===== src/rtl/booth_seq_mult_if.sv =====
// Handshake and operand bundle for booth_seq_mult.
//   start        : request, honoured only in IDLE or DONE
//   abort        : cancels an operation in progress
//   multiplicand : operand M
//   multiplier   : operand Q
//   is_signed    : operand signedness (only with BOOTH_UNSIGNED_MODE_EN defined)
//   busy         : high while iterating
//   done         : one-cycle product-valid pulse
//   product      : registered 2*WIDTH result
// The master modport is the requester side; the slave modport is the multiplier.
interface booth_seq_mult_if #(
  parameter int unsigned WIDTH = 8
);
  logic                 start;
  logic                 abort;
  logic [WIDTH-1:0]     multiplicand;
  logic [WIDTH-1:0]     multiplier;
`ifdef BOOTH_UNSIGNED_MODE_EN
  logic                 is_signed;
`endif
  logic                 busy;
  logic                 done;
  logic [2*WIDTH-1:0]   product;

`ifdef BOOTH_UNSIGNED_MODE_EN
  modport master (output start, abort, multiplicand, multiplier, is_signed,
                  input  busy, done, product);
  modport slave  (input  start, abort, multiplicand, multiplier, is_signed,
                  output busy, done, product);
`else
  modport master (output start, abort, multiplicand, multiplier,
                  input  busy, done, product);
  modport slave  (input  start, abort, multiplicand, multiplier,
                  output busy, done, product);
`endif
endinterface


===== src/rtl/booth_seq_mult.sv =====
// Sequential radix-2 Booth multiplier, one Booth step per clock.
// Ports:
//   clk   : clock, all state updates on the rising edge
//   clear : synchronous active-low reset
//   bus   : booth_seq_mult_if.slave (start/abort/operands in, busy/done/product out)
// Optional feature: define BOOTH_UNSIGNED_MODE_EN to add the is_signed input. With
// is_signed=0 the operands are zero-extended to WIDTH+1 bits and WIDTH+1 steps are run.
// Default build is signed-only with WIDTH steps.
module booth_seq_mult #(
  parameter int unsigned WIDTH = 8
) (
  input  logic           clk,
  input  logic           clear,
  booth_seq_mult_if.slave bus
);

`ifdef BOOTH_UNSIGNED_MODE_EN
  localparam int unsigned QW = WIDTH + 1;
`else
  localparam int unsigned QW = WIDTH;
`endif
  localparam int unsigned CW = $clog2(WIDTH + 2);

  typedef enum logic [1:0] {StIdle, StIter, StDone} state_e;

  state_e               state_q, state_d;
  logic [WIDTH:0]       a_q, a_d;
  logic [WIDTH:0]       m_q, m_d;
  logic [QW-1:0]        q_q, q_d;
  logic                 qm1_q, qm1_d;
  logic [CW-1:0]        cnt_q, cnt_d;
  logic [2*WIDTH-1:0]   product_q, product_d;
`ifdef BOOTH_UNSIGNED_MODE_EN
  logic                 uns_q, uns_d;
`endif

  logic [WIDTH:0]       a_sum;
  logic [WIDTH:0]       a_sh;
  logic [QW-1:0]        q_sh;
  logic [2*WIDTH-1:0]   prod_step;

  // One Booth step: add/subtract M, then arithmetic shift of {A,Q,q_m1}.
  always_comb begin
    a_sum = a_q;
    unique case ({q_q[0], qm1_q})
      2'b10:   a_sum = a_q - m_q;
      2'b01:   a_sum = a_q + m_q;
      default: a_sum = a_q;
    endcase
    a_sh = {a_sum[WIDTH], a_sum[WIDTH:1]};
`ifdef BOOTH_UNSIGNED_MODE_EN
    if (uns_q) begin
      q_sh      = {a_sum[0], q_q[QW-1:1]};
      prod_step = {a_sh[WIDTH-2:0], q_sh};
    end else begin
      // Signed operands only use the low WIDTH bits of Q; the top bit stays zero.
      q_sh      = {1'b0, a_sum[0], q_q[WIDTH-1:1]};
      prod_step = {a_sh[WIDTH-1:0], q_sh[WIDTH-1:0]};
    end
`else
    q_sh      = {a_sum[0], q_q[WIDTH-1:1]};
    prod_step = {a_sh[WIDTH-1:0], q_sh};
`endif
  end

  always_comb begin
    state_d   = state_q;
    a_d       = a_q;
    m_d       = m_q;
    q_d       = q_q;
    qm1_d     = qm1_q;
    cnt_d     = cnt_q;
    product_d = product_q;
`ifdef BOOTH_UNSIGNED_MODE_EN
    uns_d     = uns_q;
`endif

    unique case (state_q)
      StIter: begin
        if (bus.abort) begin
          state_d = StIdle;
        end else begin
          a_d   = a_sh;
          q_d   = q_sh;
          qm1_d = q_q[0];
          cnt_d = cnt_q - CW'(1);
          if (cnt_q == CW'(1)) begin
            state_d   = StDone;
            product_d = prod_step;
          end
        end
      end
      StDone:  state_d = bus.start ? StIter : StIdle;
      default: state_d = bus.start ? StIter : StIdle;
    endcase

    // Accept a new operation; start wins over abort outside ITER.
    if (state_q != StIter && bus.start) begin
      a_d   = '0;
      qm1_d = 1'b0;
      q_d   = QW'(bus.multiplier);
`ifdef BOOTH_UNSIGNED_MODE_EN
      uns_d = ~bus.is_signed;
      if (bus.is_signed) begin
        m_d   = {bus.multiplicand[WIDTH-1], bus.multiplicand};
        cnt_d = CW'(WIDTH);
      end else begin
        m_d   = {1'b0, bus.multiplicand};
        cnt_d = CW'(WIDTH + 1);
      end
`else
      m_d   = {bus.multiplicand[WIDTH-1], bus.multiplicand};
      cnt_d = CW'(WIDTH);
`endif
    end
  end

  always_ff @(posedge clk) begin
    if (!clear) begin
      state_q   <= StIdle;
      a_q       <= '0;
      m_q       <= '0;
      q_q       <= '0;
      qm1_q     <= 1'b0;
      cnt_q     <= '0;
      product_q <= '0;
`ifdef BOOTH_UNSIGNED_MODE_EN
      uns_q     <= 1'b0;
`endif
    end else begin
      state_q   <= state_d;
      a_q       <= a_d;
      m_q       <= m_d;
      q_q       <= q_d;
      qm1_q     <= qm1_d;
      cnt_q     <= cnt_d;
      product_q <= product_d;
`ifdef BOOTH_UNSIGNED_MODE_EN
      uns_q     <= uns_d;
`endif
    end
  end

  assign bus.busy    = (state_q == StIter);
  assign bus.done    = (state_q == StDone);
  assign bus.product = product_q;

endmodule


===== src/flat_wrapper.sv =====
// flat-port wrapper written by rule: the top's interface ports become plain ports
module booth_seq_mult_flat 
#(
  parameter int unsigned WIDTH = 8
)
  (clk, clear, bus_start, bus_abort, bus_multiplicand, bus_multiplier, bus_busy, bus_done, bus_product);
  booth_seq_mult_if #(.WIDTH(WIDTH)) bus_i ();
  input  logic clk;
  input  logic clear;
  input wire logic [$bits(bus_i.start)-1:0] bus_start;
  input wire logic [$bits(bus_i.abort)-1:0] bus_abort;
  input wire logic [$bits(bus_i.multiplicand)-1:0] bus_multiplicand;
  input wire logic [$bits(bus_i.multiplier)-1:0] bus_multiplier;
  output wire logic [$bits(bus_i.busy)-1:0] bus_busy;
  output wire logic [$bits(bus_i.done)-1:0] bus_done;
  output wire logic [$bits(bus_i.product)-1:0] bus_product;
  assign bus_i.start = bus_start;
  assign bus_i.abort = bus_abort;
  assign bus_i.multiplicand = bus_multiplicand;
  assign bus_i.multiplier = bus_multiplier;
  assign bus_busy = bus_i.busy;
  assign bus_done = bus_i.done;
  assign bus_product = bus_i.product;
  booth_seq_mult #(.WIDTH(WIDTH)) u_core (.clk(clk), .clear(clear), .bus(bus_i));
endmodule

===== config.mk =====
export PLATFORM = ihp-sg13g2
export DESIGN_NAME = booth_seq_mult_flat
export DESIGN_NICKNAME = d
export VERILOG_FILES = /design/src/rtl/booth_seq_mult_if.sv /design/src/rtl/booth_seq_mult.sv /design/src/flat_wrapper.sv
export SDC_FILE = /design/constraint.sdc
export NUM_CORES = 1
export LEC_CHECK = 0
export ABC_AREA = 1
export BUFFER_PORTS_ARGS = -buffer_cell sg13g2_buf_4
export CAP_MARGIN = 20
export CORE_ASPECT_RATIO = 1.4
export CORE_MARGIN = 22
export CORE_UTILIZATION = 35
export CTS_BUF_LIST = sg13g2_buf_8
export DETAILED_ROUTE_END_ITERATION = 8
export PLACE_DENSITY_LB_ADDON = 0.12
export SLEW_MARGIN = 20
export SYNTH_ARGS = -nofsm -noshare
export SYNTH_HDL_FRONTEND = slang
export SYNTH_SLANG_ARGS = --single-unit

===== constraint.sdc =====
create_clock -name clk -period 1.4 [get_ports clk]
set_input_delay 0 -clock clk [delete_from_list [all_inputs] [get_ports clk]]
set_output_delay 0 -clock clk [all_outputs]
set_load 0.02 [all_outputs]

; ---- Word level (Yosys, flattened, before mapping)
; Index checks and enable logic that the tools add are counted.
[classes]
n_addsub = 3
mul = 0
div_mod_pow = 0
n_lt_le_gt_ge = 0
eq_ne = 8
n_shift = 0
n_mux = 11
n_bitwise = 2
reduce_logical = 6
[ops]
columns = cell, count
row1 = $mux 8, 3
row2 = $pmux 9 s2, 1
row3 = $mux 4, 3
row4 = $add 8x8->9, 1
row5 = $sub 8x8->9, 1
row6 = $mux 2, 3
row7 = $eq 2x1->1 const B, 2
row8 = $eq 2x2->1 const B, 2
row9 = $eq 4x1->1 const B, 1
row10 = $ne 2x1->1 const B, 2
row11 = $reduce_and 2->1, 2
row12 = $sub 4x1->4 const B, 1
row13 = $ne 3x2->1 const B, 1
row14 = $reduce_and 3->1, 1
row15 = $not 1->1, 2
row16 = $reduce_bool 2->1, 1
row17 = $reduce_or 2->1, 1
row18 = $logic_and 1x1->1, 1
row19 = $mux 1, 1
[totals]
reg_bits = 47
latchBits = 0
ramBits = 0
rom_bits = 0
inputBits = 20
out_inout_bits = 18
elab_cells = 38
memories = 0

; ---- Logic depth before layout (Yosys ltp)
; Gate-level depths: netlist of run 1.
[depth]
depth_word = 5
mapped_depth = 22
depth_no_buf = 22

; ---- Worst setup path after synthesis of run 1
; OpenSTA, ideal clock, no wires.
[synth_path]
path_kind = register to register
start = register u_core.q_q[0]
end = register u_core.a_q[7]
setup_time_ps = 123
t_arrival_ps = 1451
required_ps = 1277
path_slack_ps = -175
stages_incl_launch_ff = 21
n_path_buf = 0
period_less_slack_ps = 1575
cell_sequence = dfrbpq_1 inv_4 nand2_2 nand2_2 xnor2_1 xnor2_1 o21ai_1 nand2_1 nand2_2 nand2_2 nand2_2 nand2_2 nand2_2 nand2_2 nand2_2 nand2_2 nand3_1 nand3_1 nand2_1 nand2_2 a21oi_2
[synth_rtl]
columns = element, line_no
row1 = "start, declared", booth_seq_mult.sv:29  ; logic [QW-1:0] q_q, q_d;
row2 = "start signal, assigned", booth_seq_mult.sv:134  ; q_q <= q_d;
row3 = "end signal, assigned", booth_seq_mult.sv:121  ; a_q <= '0;
row4 = "end signal, assigned", booth_seq_mult.sv:132  ; a_q <= a_d;
row5 = "end, declared", booth_seq_mult.sv:27  ; logic [WIDTH:0] a_q, a_d;

; ---- Worst setup path in the final report of run 1
[layout_path]
start = register u_core.m_q[0]
end = register u_core.a_q[7]
[layout_via]
elab_chain_len = 2
elab_cells_between_ends = 3
classes_between = add/sub (2) / mux (1)
[layout_rtl]
columns = element, line_no
row1 = "start, declared", booth_seq_mult.sv:28  ; logic [WIDTH:0] m_q, m_d;
row2 = "start signal, assigned", booth_seq_mult.sv:133  ; m_q <= m_d;
row3 = $add 8x8->9 / $sub 8x8->9 (equally long branches), "booth_seq_mult.sv:47, booth_seq_mult.sv:46"
row4 = $pmux 9 s2 *, booth_seq_mult.sv:45  ; unique case ({q_q[0], qm1_q})
; Mark *: on every way between the ends. The rest lies on a longest branch, timed or not.
; A chain may end at the register's enable or synchronous reset.

==> results of run 1 <==
-- stage by stage --
stage	util (%)	power [mW]	area, um^2
floorplan	-	2.187	4808
global placement	45.14	2.339	5675
detailed placement	45.14	2.344	5675
CTS	48.90	3.248	6149
global route	48.51	3.360	6100
finish	48.51	3.206	6100
-- sequential cells by signal, indices dropped and copies added (netlist names) --
| name | flops |
|---|---|
| u_core.cnt_q | 4 |
| u_core.qm1_q | 1 |
| u_core.bus.product | 16 |
| u_core.m_q | 8 |
| u_core.q_q | 8 |
| u_core.state_q | 2 |
| u_core.a_q | 8 |
-- power by group through the flow --
| stage | Clock (mW) | Sequential, mW | Combinational (mW) |
|---|---|---|---|
| 5_1_grt | 0.935 | 1.92 | 0.503 |
| 2_1_floorplan | 0 | 1.93 | 0.258 |
| 6_report | 0.847 | 1.92 | 0.440 |
| 3_5_place_dp | 0 | 1.93 | 0.410 |
| 4_1_cts | 0.877 | 1.92 | 0.454 |
| 3_3_place_gp | 0 | 1.93 | 0.405 |
-- critical path, stage by stage, from the launching register on --
cell      delay [ps]
dfrbpq_2         200
inv_2             40
nand2_2           50
nand2_2           50
xnor2_1          120
xnor2_1          120
o21ai_1          120
nand2_1           80
nand2_2           50
nand2_2           50
nand2_2           40
nand2_2           40
nand2_2           40
nand2_2           50
nand2_2           40
nand2_2           50
nand3_1           60
nand4_1          130
nand2_2           70
a21oi_2           50
-- path summary, 6_finish.rpt --
check / from / endpoint / slack (ps)
worst max-delay path: u_core.m_q[0] / u_core.a_q[7] / -190
worst max register to register: u_core.m_q[0] / u_core.a_q[7] / -190
worst min-delay path: clear / u_core.bus.product[5] / 20
worst min register to register: u_core.bus.product[3] / u_core.bus.product[3] / 290
-- cell usage after synthesis, drive strengths merged --
master / count / area [um^2]
nor2b: 3 / 27.22
nor4: 1 / 10.89
tiehi: 1 / 7.258
nand4: 1 / 10.89
nor3: 10 / 90.72
a22oi: 5 / 54.24
buf: 12 / 87.09
nor2: 20 / 145.2
o21ai: 46 / 417.3
nand3: 5 / 45.36
a221oi: 3 / 43.55
inv: 33 / 185.1
nand2: 39 / 333.8
a21oi: 43 / 401.0
xor2: 4 / 58.06
nand2b: 2 / 18.14
dfrbpq: 47 / 2302
nand3b: 1 / 12.70
xnor2: 15 / 217.7
-- routing by layer --
metal | vias up | global-route usage [%] | part of all wire, %
Metal5 | - | 0 | 0
Metal1 | 1267 | - | -
Metal3 | 19 | 6.856 | 35
Metal4 | 0 | 0.07689 | 1.0
Metal2 | 970 | 15.53 | 64
-- cells by family (layout without fill, tap and decap cells) --
logic type,count (synthesis),in the layout,synth area share (%)
other,1,47,0.1624
flip-flops,47,47,51.52
AND/OR/NAND/NOR,82,82,15.55
buffers and inverters,45,154,6.090
XOR/XNOR,19,19,6.172
AO/OA/AOI/OAI,97,97,20.50
-- timing repair --
| action | CTS | global route |
|---|---|---|
| hold buffers | 2 | 0 |
| gates resized for setup | 5 | 10 |
| pin swaps | 6 | 10 |
| gates cloned | 0 | 0 |
| setup endpoints to repair | 10 | 14 |
| setup buffers | 26 | 6 |
| endpoints found under the hold margin | 2 | 0 |
-- final cells by class --
class                           count  area share, %
Tie cell                           47          5.592
Timing Repair Buffer              105          17.52
Sequential cell                    47          37.83
Clock inverter                      7         0.6246
Inverter                           33          3.183
Clock buffer                        9          3.480
Multi-Input combinational cell    198          31.77
-- cells in the final DEF, fill, tap and decap left out, types with 5 or more instances in the layout --
master    synthesis  routed
a21oi_1          41      35
a21oi_2           2       8
a22oi_1           5       5
buf_1            12      58
buf_2             0       7
buf_4             0      38
buf_8             0       9
dfrbpq_1         47      44
inv_1            32      36
nand2_1          25      24
nand2_2          14      15
nand3_1           5       5
nor2_1           20      18
nor3_1           10       9
o21ai_1          46      46
tiehi             1      47
xnor2_1          15      15
==> results.py, run 1 <==
metrics = {
    "worst_setup_path": {
        "crit_required_ps": 1450,
        "worstSetupEndpointType": "flip-flop",
        "cp.arrival_ps": 1640,
        "startpoint_type": "flip-flop",
        "worstSetupPathType": "flip-flop to flip-flop",
        "rr_worst_depth": 19,
        "critical_path.max_fanout": 4,
    },
    "status": {
        "violations": "negative setup slack",
        "status": "finished, violations left",
    },
    "yosys": {
        "ys_ff_latch": 47,
        "syn_inst": 291,
        "avgSynthCellArea_um2": 15.36,
        "synth_warnings": 1,
        "synth.distinct_cells": 22,
        "seq_area_frac_synth_pct": 51.52,
        "synth_area_um2": 4469,
    },
    "drt": {
        "wl_metal2_mm": 5.564,
        "wl_metal4_um": 91,
        "postRouteAntennaNets": 0,
        "wl_metal3_mm": 3.103,
        "vias": 2256,
        "finalWirelength_mm": 8.758,
        "avgRoutedWirePerCell_um": 19.64,
        "dr.pass1.iters": 4,
        "drt_iter0_markers": 118,
        "drc": 0,
        "avgViaCountPerCell": 5.058,
    },
    "timing": {
        "finalWorstPathRequiredPeriod_ps": 1590,
        "setup_viol": 8,
        "timing.setup.tns_ps": -885.8,
        "worstMarginPinSlew_ps": 244.4,
        "min_period_over_period_pct": 113.6,
        "maxSlewHeadroom_pct": 90.25,
        "fin_skew_ps": 3.869,
        "hold_viol_final": 0,
        "whs_ps": 18.72,
        "drv_fanout": 0,
        "max_freq_ghz": 0.6288,
        "rsz0062_at_grt": "yes",
        "drv_slew": 0,
        "worst_slack_ps": -190.4,
    },
    "clock_network": {
        "htree_levels": 3,
        "cts_buffers": 9,
        "clk_pin_slew_ps": 30,
        "clk_latency_ps": 170,
        "root_buffer": "buf_8",
        "cts_sinks": 47,
        "cts_tree": "done",
        "cts.path.max_buffers": 2,
    },
    "layout": {
        "fin_nets": 461,
        "post_route_cells_drive_above_1_share_pct": 19.51,
        "seqCellArea_um2": 2308,
        "multiInputGateArea_um2": 1938,
        "fillerInstances": 787,
        "diodes": 0,
        "area_delta_synth_final_pct": 36.50,
        "fin_cells": 446,
    },
    "floorplan": {
        "dieHeight_um": 177.7,
        "die_w_um": 139.5,
        "dieArea_um2": 24790,
        "core_area_um2": 12570,
        "io_pins": 38,
        "tap_cells": 0,
        "start_util_pct": 35.54,
        "num_rows": 35,
    },
    "worst_hold_path": {
        "holdPathStages": 3,
        "hold_path_class": "input port to flip-flop",
    },
    "global_routing": {
        "grt_pass1_vias": 2432,
        "grt_start_max_net_pins": 9,
        "grt_overflow_total": 0,
        "grt_pass1_wl_mm": 14.64,
        "antenna_found_initial": 0,
        "grtUsageTotal_pct": 5.319,
    },
    "placed_design": {
        "pre_cts_slack_ps": -200.8,
        "place_inst": 417,
        "io_buffer_count": 37,
        "hpwl_mm": 7.037,
        "gp_congestion": 0.4913,
    },
    "power_and_ir_drop": {
        "p_sw_share_pct": 19.69,
        "cellInternalPower_mw": 2.574,
        "clockPowerShare_pct": 26.4,
        "p_sw_mw": 0.6312,
        "seqPwrFrac_pct": 59.9,
        "vdd_drop_max_mv": 3.999,
        "power.leakage_nw": 430.7,
        "combPwrFrac_pct": 13.7,
        "p_per_area_nw_per_um2": 525.5,
    },
    "job": {
        "maxCapViolations": 0,
    },
}
Power figures use the tool's default switching activity.
==> run 2, diff against run 1 <==
==> constraint.sdc (replaced) <==
create_clock -name clk -period 1.8 [get_ports clk]
set_input_delay 0 -clock clk [delete_from_list [all_inputs] [get_ports clk]]
set_output_delay 0 -clock clk [all_outputs]
set_load 0.02 [all_outputs]
==> results.py, run 2 (synthesized netlist as in run 1, its figures left out) <==
metrics = {
    "layout": {
        "fillerInstances": 785,
        "fin_cells": 403,
        "diodes": 0,
        "post_route_cells_drive_above_1_share_pct": 18.11,
        "area_delta_synth_final_pct": 28.79,
        "fin_nets": 424,
        "largest_register_ffs": 16,
        "most-common-layout-cells": "tiehi, o21ai_1, dfrbpq_1, a21oi_1, buf_4",
        "layout_commonest_cell": "tiehi",
    },
    "placed_design": {
        "io_buffer_count": 37,
        "gp_congestion": 0.4895,
        "hpwl_mm": 7.027,
        "place_inst": 382,
    },
    "power_and_ir_drop": {
        "p_per_area_nw_per_um2": 420.9,
        "power.leakage_nw": 452.4,
        "vdd_drop_max_mv": 3.366,
        "totalPowerFinal_mw": 2.422,
    },
    "status": {
        "status": "finished, final reports clean",
    },
    "timing": {
        "fin_skew_ps": 3.536,
        "max_freq_ghz": 0.6025,
        "worstMarginPinSlew_ps": 242.4,
        "hold_viol_final": 0,
        "finalWorstPathRequiredPeriod_ps": 1660,
        "drv_slew": 0,
        "whs_ps": 16.57,
        "setup_viol": 0,
        "timing.setup.tns_ps": 0,
        "drv_fanout": 0,
        "min_period_over_period_pct": 92.21,
        "maxSlewHeadroom_pct": 90.33,
    },
    "global_routing": {
        "grt_overflow_total": 0,
        "grtUsageTotal_pct": 5.117,
        "antenna_found_initial": 0,
        "grt_start_max_net_pins": 9,
        "grt_pass1_wl_mm": 13.77,
        "grt_pass1_vias": 2148,
    },
    "drt": {
        "dr.pass1.iters": 4,
        "avgViaCountPerCell": 5.223,
        "avgRoutedWirePerCell_um": 21.23,
        "vias": 2105,
        "finalWirelength_mm": 8.556,
        "drc": 0,
        "drt_iter0_markers": 108,
        "postRouteAntennaNets": 0,
    },
    "worst_hold_path": {
        "hold_path.startpoint": "clear",
        "hold_path_class": "input port to flip-flop",
    },
    "floorplan": {
        "num_rows": 35,
        "start_util_pct": 35.54,
        "tap_cells": 0,
        "dieHeight_um": 177.7,
        "dieArea_um2": 24790,
        "core_area_um2": 12570,
        "io_pins": 38,
        "die_w_um": 139.5,
    },
    "worst_setup_path": {
        "cpPeakStageDelay_ps": 200,
        "critical_path.startpoint": "u_core.q_q[0]",
        "worstSetupPathType": "flip-flop to flip-flop",
        "path_cells": "inv_4 -> nand2_2 -> buf_4 -> inv_1 -> nor2_2 -> xnor2_1 -> xor2_1 -> nand2_2 -> nand2_2 -> nand2_2 -> nand2_2 -> nand2_2 -> nand2_2 -> nand2_2 -> nand3_1 -> nand4_1 -> nand2_2 -> a21oi_2",
        "worstSetupEndpointType": "flip-flop",
        "slowest_stage": "dfrbpq_2",
        "cp_common_cell": "nand2_2",
        "worstReg2RegStart": "u_core.q_q[0]",
        "crit_required_ps": 1850,
        "startpoint_type": "flip-flop",
        "critical_path.max_fanout": 5,
        "cp.arrival_ps": 1710,
    },
    "clock_network": {
        "clk_pin_slew_ps": 30,
        "cts.path.max_buffers": 2,
        "cts_buffers": 9,
        "cts_tree": "done",
        "clk_latency_ps": 170,
        "htree_levels": 3,
        "root_buffer": "buf_8",
        "cts_sinks": 47,
    },
    "job": {
        "maxCapViolations": 0,
    },
}
==> run 2: changes by cell type in the layout (fill, tap and decap cells not counted), sizes merged <==
| cell | previous run | this run |
|---|---|---|
| inv | 40 | 34 |
| buf | 112 | 75 |
==> run 2: path summary, 6_finish.rpt <==
path / slack [ps] / cells after the start / to
worst min register to register: 290 / 2 / u_core.bus.product[0]
worst min-delay path: 20 / 3 / u_core.q_q[7]
worst max register to register: 140 / 18 / u_core.bus.product[15]
worst max-delay path: 140 / 18 / u_core.bus.product[15]
==> run 2: stage by stage <==
stage / instance area [um^2] / utilization (%) / setup slack, ps
after global routing: 5755 / 45.77 / -16.77
after floorplan: 4803 / - / 225.2
after CTS: 5648 / 44.92 / 49.39
final: 5755 / 45.77 / 140.3
after global placement: 5398 / 42.93 / 127.5
after detailed placement: 5398 / 42.93 / 66.15
==> run 2: cell type report <==
| type | count | area (um^2) | area share, % |
|---|---|---|---|
| Sequential cell | 47 | 2308 | 40.10 |
| Multi-Input combinational cell | 198 | 1909 | 33.17 |
| Timing Repair Buffer | 68 | 787.5 | 13.68 |
| Tie cell | 47 | 341.1 | 5.927 |
| Clock buffer | 9 | 212.3 | 3.689 |
| Inverter | 33 | 192.3 | 3.342 |
| Clock inverter | 1 | 5.443 | 0.09458 |
==> run 2: power breakdown <==
part           switching [mW]  internal [mW]  total (mW)
sequential             0.0231           1.47        1.49
clock                   0.261          0.369       0.630
combinational           0.175          0.123       0.298
total                   0.459           1.96        2.42
==> run 2: routing by layer <==
layer   wire, um  track usage, %  vias up
Metal5         0               0        -
Metal4       252               0        0
Metal3      2836           6.157       36
Metal2      5467           15.61      875
Metal1         -               -     1194
==> run 2: repair_timing <==
action                     in CTS  in global routing
resized for setup               0                 10
hold buffers                    2                  0
setup buffers                   0                  9
setup endpoints to repair       0                  4
hold endpoints to repair        2                  0
==> run 2: critical path: cells and delay by family (launching register included) <==
| kind | cells | cell delay, ps |
|---|---|---|
| buf+inv | 3 | 190 |
| xor+xnor | 2 | 320 |
| simple gates | 12 | 780 |
| compound gates | 1 | 60 |
| flops | 1 | 200 |
==> run 3, diff against run 2 <==
--- a/config.mk
+++ b/config.mk
@@ -13,6 +13,7 @@
 export CORE_UTILIZATION = 35
 export CTS_BUF_LIST = sg13g2_buf_8
 export DETAILED_ROUTE_END_ITERATION = 8
+export MAX_ROUTING_LAYER = Metal4
 export PLACE_DENSITY_LB_ADDON = 0.12
 export SLEW_MARGIN = 20
 export SYNTH_ARGS = -nofsm -noshare
==> results.py, run 3 (synthesized netlist as in run 1, its figures left out) <==
metrics = {
    "floorplan": {
        "core_area_um2": 12570,
        "tap_cells": 0,
        "num_rows": 35,
        "dieArea_um2": 24790,
        "start_util_pct": 35.54,
        "io_pins": 38,
        "dieHeight_um": 177.7,
        "die_w_um": 139.5,
    },
    "timing": {
        "max_freq_ghz": 0.5960,
        "fin_skew_ps": 4.993,
        "worstMarginPinSlew_ps": 233.9,
        "setup_viol": 0,
        "finalWorstPathRequiredPeriod_ps": 1678,
        "drv_slew": 0,
        "min_period_over_period_pct": 93.22,
        "hold_viol_final": 0,
        "maxSlewHeadroom_pct": 90.67,
        "drv_fanout": 0,
    },
    "layout": {
        "stdcell_area_um2": 5779,
        "post_route_cells_drive_above_1_share_pct": 17.94,
        "diodes": 0,
        "layout_commonest_cell": "tiehi",
        "area_delta_synth_final_pct": 29.31,
        "fin_nets": 428,
        "largest_register_ffs": 16,
        "most-common-layout-cells": "tiehi, o21ai_1, dfrbpq_1, a21oi_1, buf_4",
    },
    "power_and_ir_drop": {
        "totalPowerFinal_mw": 2.430,
        "p_sw_share_pct": 19.16,
        "power.leakage_nw": 450.7,
        "combPwrFrac_pct": 12.4,
        "seqPwrFrac_pct": 61.5,
        "cellInternalPower_mw": 1.964,
        "clockPowerShare_pct": 26.1,
        "p_per_area_nw_per_um2": 420.4,
        "vdd_drop_max_mv": 3.365,
        "p_sw_mw": 0.4656,
    },
    "worst_setup_path": {
        "reg2reg_to": "u_core.bus.product[15]",
        "rr_worst_depth": 19,
        "worstSetupPathType": "flip-flop to flip-flop",
        "critical_path.max_fanout": 5,
        "startpoint_type": "flip-flop",
        "cp.arrival_ps": 1730,
        "crit_required_ps": 1850,
        "worstReg2RegStart": "u_core.q_q[0]",
        "reg2reg_slack_ps": 120,
        "worstSetupEndpointType": "flip-flop",
    },
    "drt": {
        "avgViaCountPerCell": 5.199,
        "wl_metal4_um": 121,
        "wl_metal3_mm": 2.865,
        "postRouteAntennaNets": 0,
        "drc": 0,
        "drt_iter0_markers": 97,
        "dr.pass1.iters": 4,
        "avgRoutedWirePerCell_um": 21.32,
        "wl_metal2_mm": 5.691,
        "vias": 2116,
        "finalWirelength_mm": 8.678,
    },
    "status": {
        "status": "finished, final reports clean",
    },
    "global_routing": {
        "grt_overflow_total": 0,
        "antenna_found_initial": 0,
        "grt_pass1_vias": 2167,
        "grtUsageTotal_pct": 7.141,
        "grt_start_max_net_pins": 9,
        "grt_pass1_wl_mm": 13.80,
    },
    "clock_network": {
        "cts_buffers": 9,
        "cts_tree": "done",
        "root_buffer": "buf_8",
        "cts_sinks": 47,
        "clk_pin_slew_ps": 30,
        "htree_levels": 3,
        "cts.path.max_buffers": 2,
        "clk_latency_ps": 180,
    },
    "placed_design": {
        "placement.cell_area_um2": 5398,
        "gp_congestion": 0.6046,
        "io_buffer_count": 37,
        "hpwl_mm": 7.027,
    },
    "worst_hold_path": {
        "holdPathStages": 3,
        "hold_path.startpoint": "clear",
        "hold_path_class": "input port to flip-flop",
        "worstHoldEndpoint": "u_core.bus.product[3]",
    },
    "job": {
        "maxCapViolations": 0,
    },
}
run 3: worst max-delay path, stage by stage (launching register included):
cell and delay, ps:
dfrbpq_2 200, inv_4 30, nand2_2 60, nand2_2 60, xnor2_1 120, xnor2_1 130, o21ai_1 140, nand2_1 90
nand2_2 50, nand2_2 50, nand2_2 50, nand2_2 50, nand2_2 40, nand2_2 50, nand2_2 50, nand2_2 60
nand3_1 60, nand4_1 130, nand2_2 80, a21oi_2 60
run 3: area by class of cell:
cell class | count | area (um^2)
fillers | 785 | 6795
flip-flops and latches | 47 | 2308
multi-input cells | 198 | 1909
repair buffers | 72 | 811.0
tie cells | 47 | 341.1
clock buffers | 9 | 212.3
inverters | 33 | 192.3
clock inverters | 1 | 5.443
run 3: worst max path at each step:
stage,endpoint,startpoint,cells after the start,slack [ps]
after global routing,u_core.bus.product[15],u_core.q_q[0],20,-20
after CTS,u_core.bus.product[15],u_core.q_q[0],20,50
after floorplan,u_core.a_q[7],u_core.q_q[0],20,230
after global placement,u_core.bus.product[15],u_core.m_q[1],18,130
final,u_core.bus.product[15],u_core.q_q[0],19,120
after detailed placement,u_core.bus.product[15],u_core.q_q[0],20,70
run 3: through the flow:
step           utilization (%)  TNS, ps  std cells  hold WS (ps)  setup slack [ps]
2_1_floorplan                -        0        337         99.51             225.2
3_3_place_gp             42.93        0        382         163.4             127.5
3_5_place_dp             42.93        0        382         170.2             66.15
4_1_cts                  44.92        0        394         10.60             49.39
5_1_grt                  45.96   -26.33        407         14.36            -18.77
6_report                 45.96        0        407         14.55             122.0
run 3: metal layers:
layer | share of wire, % | GRT usage, %
Metal5 | 0 | -
Metal3 | 33 | 6.157
Metal4 | 1.4 | 0
Metal2 | 66 | 15.61
run 3: power by group through the flow:
stage | logic (mW) | clock network [mW] | registers, mW
detailed placement | 0.280 | 0 | 1.51
finish | 0.301 | 0.635 | 1.49
global placement | 0.279 | 0 | 1.50
global route | 0.339 | 0.688 | 1.50
floorplan | 0.201 | 0 | 1.50
CTS | 0.285 | 0.652 | 1.49
run 3: timing repair:
action / CTS / global route
endpoints found under the setup margin: 0 / 4
gates resized for setup: 0 / 11
hold buffers: 2 / 0
endpoints found under the hold margin: 2 / 0
setup buffers: 0 / 13
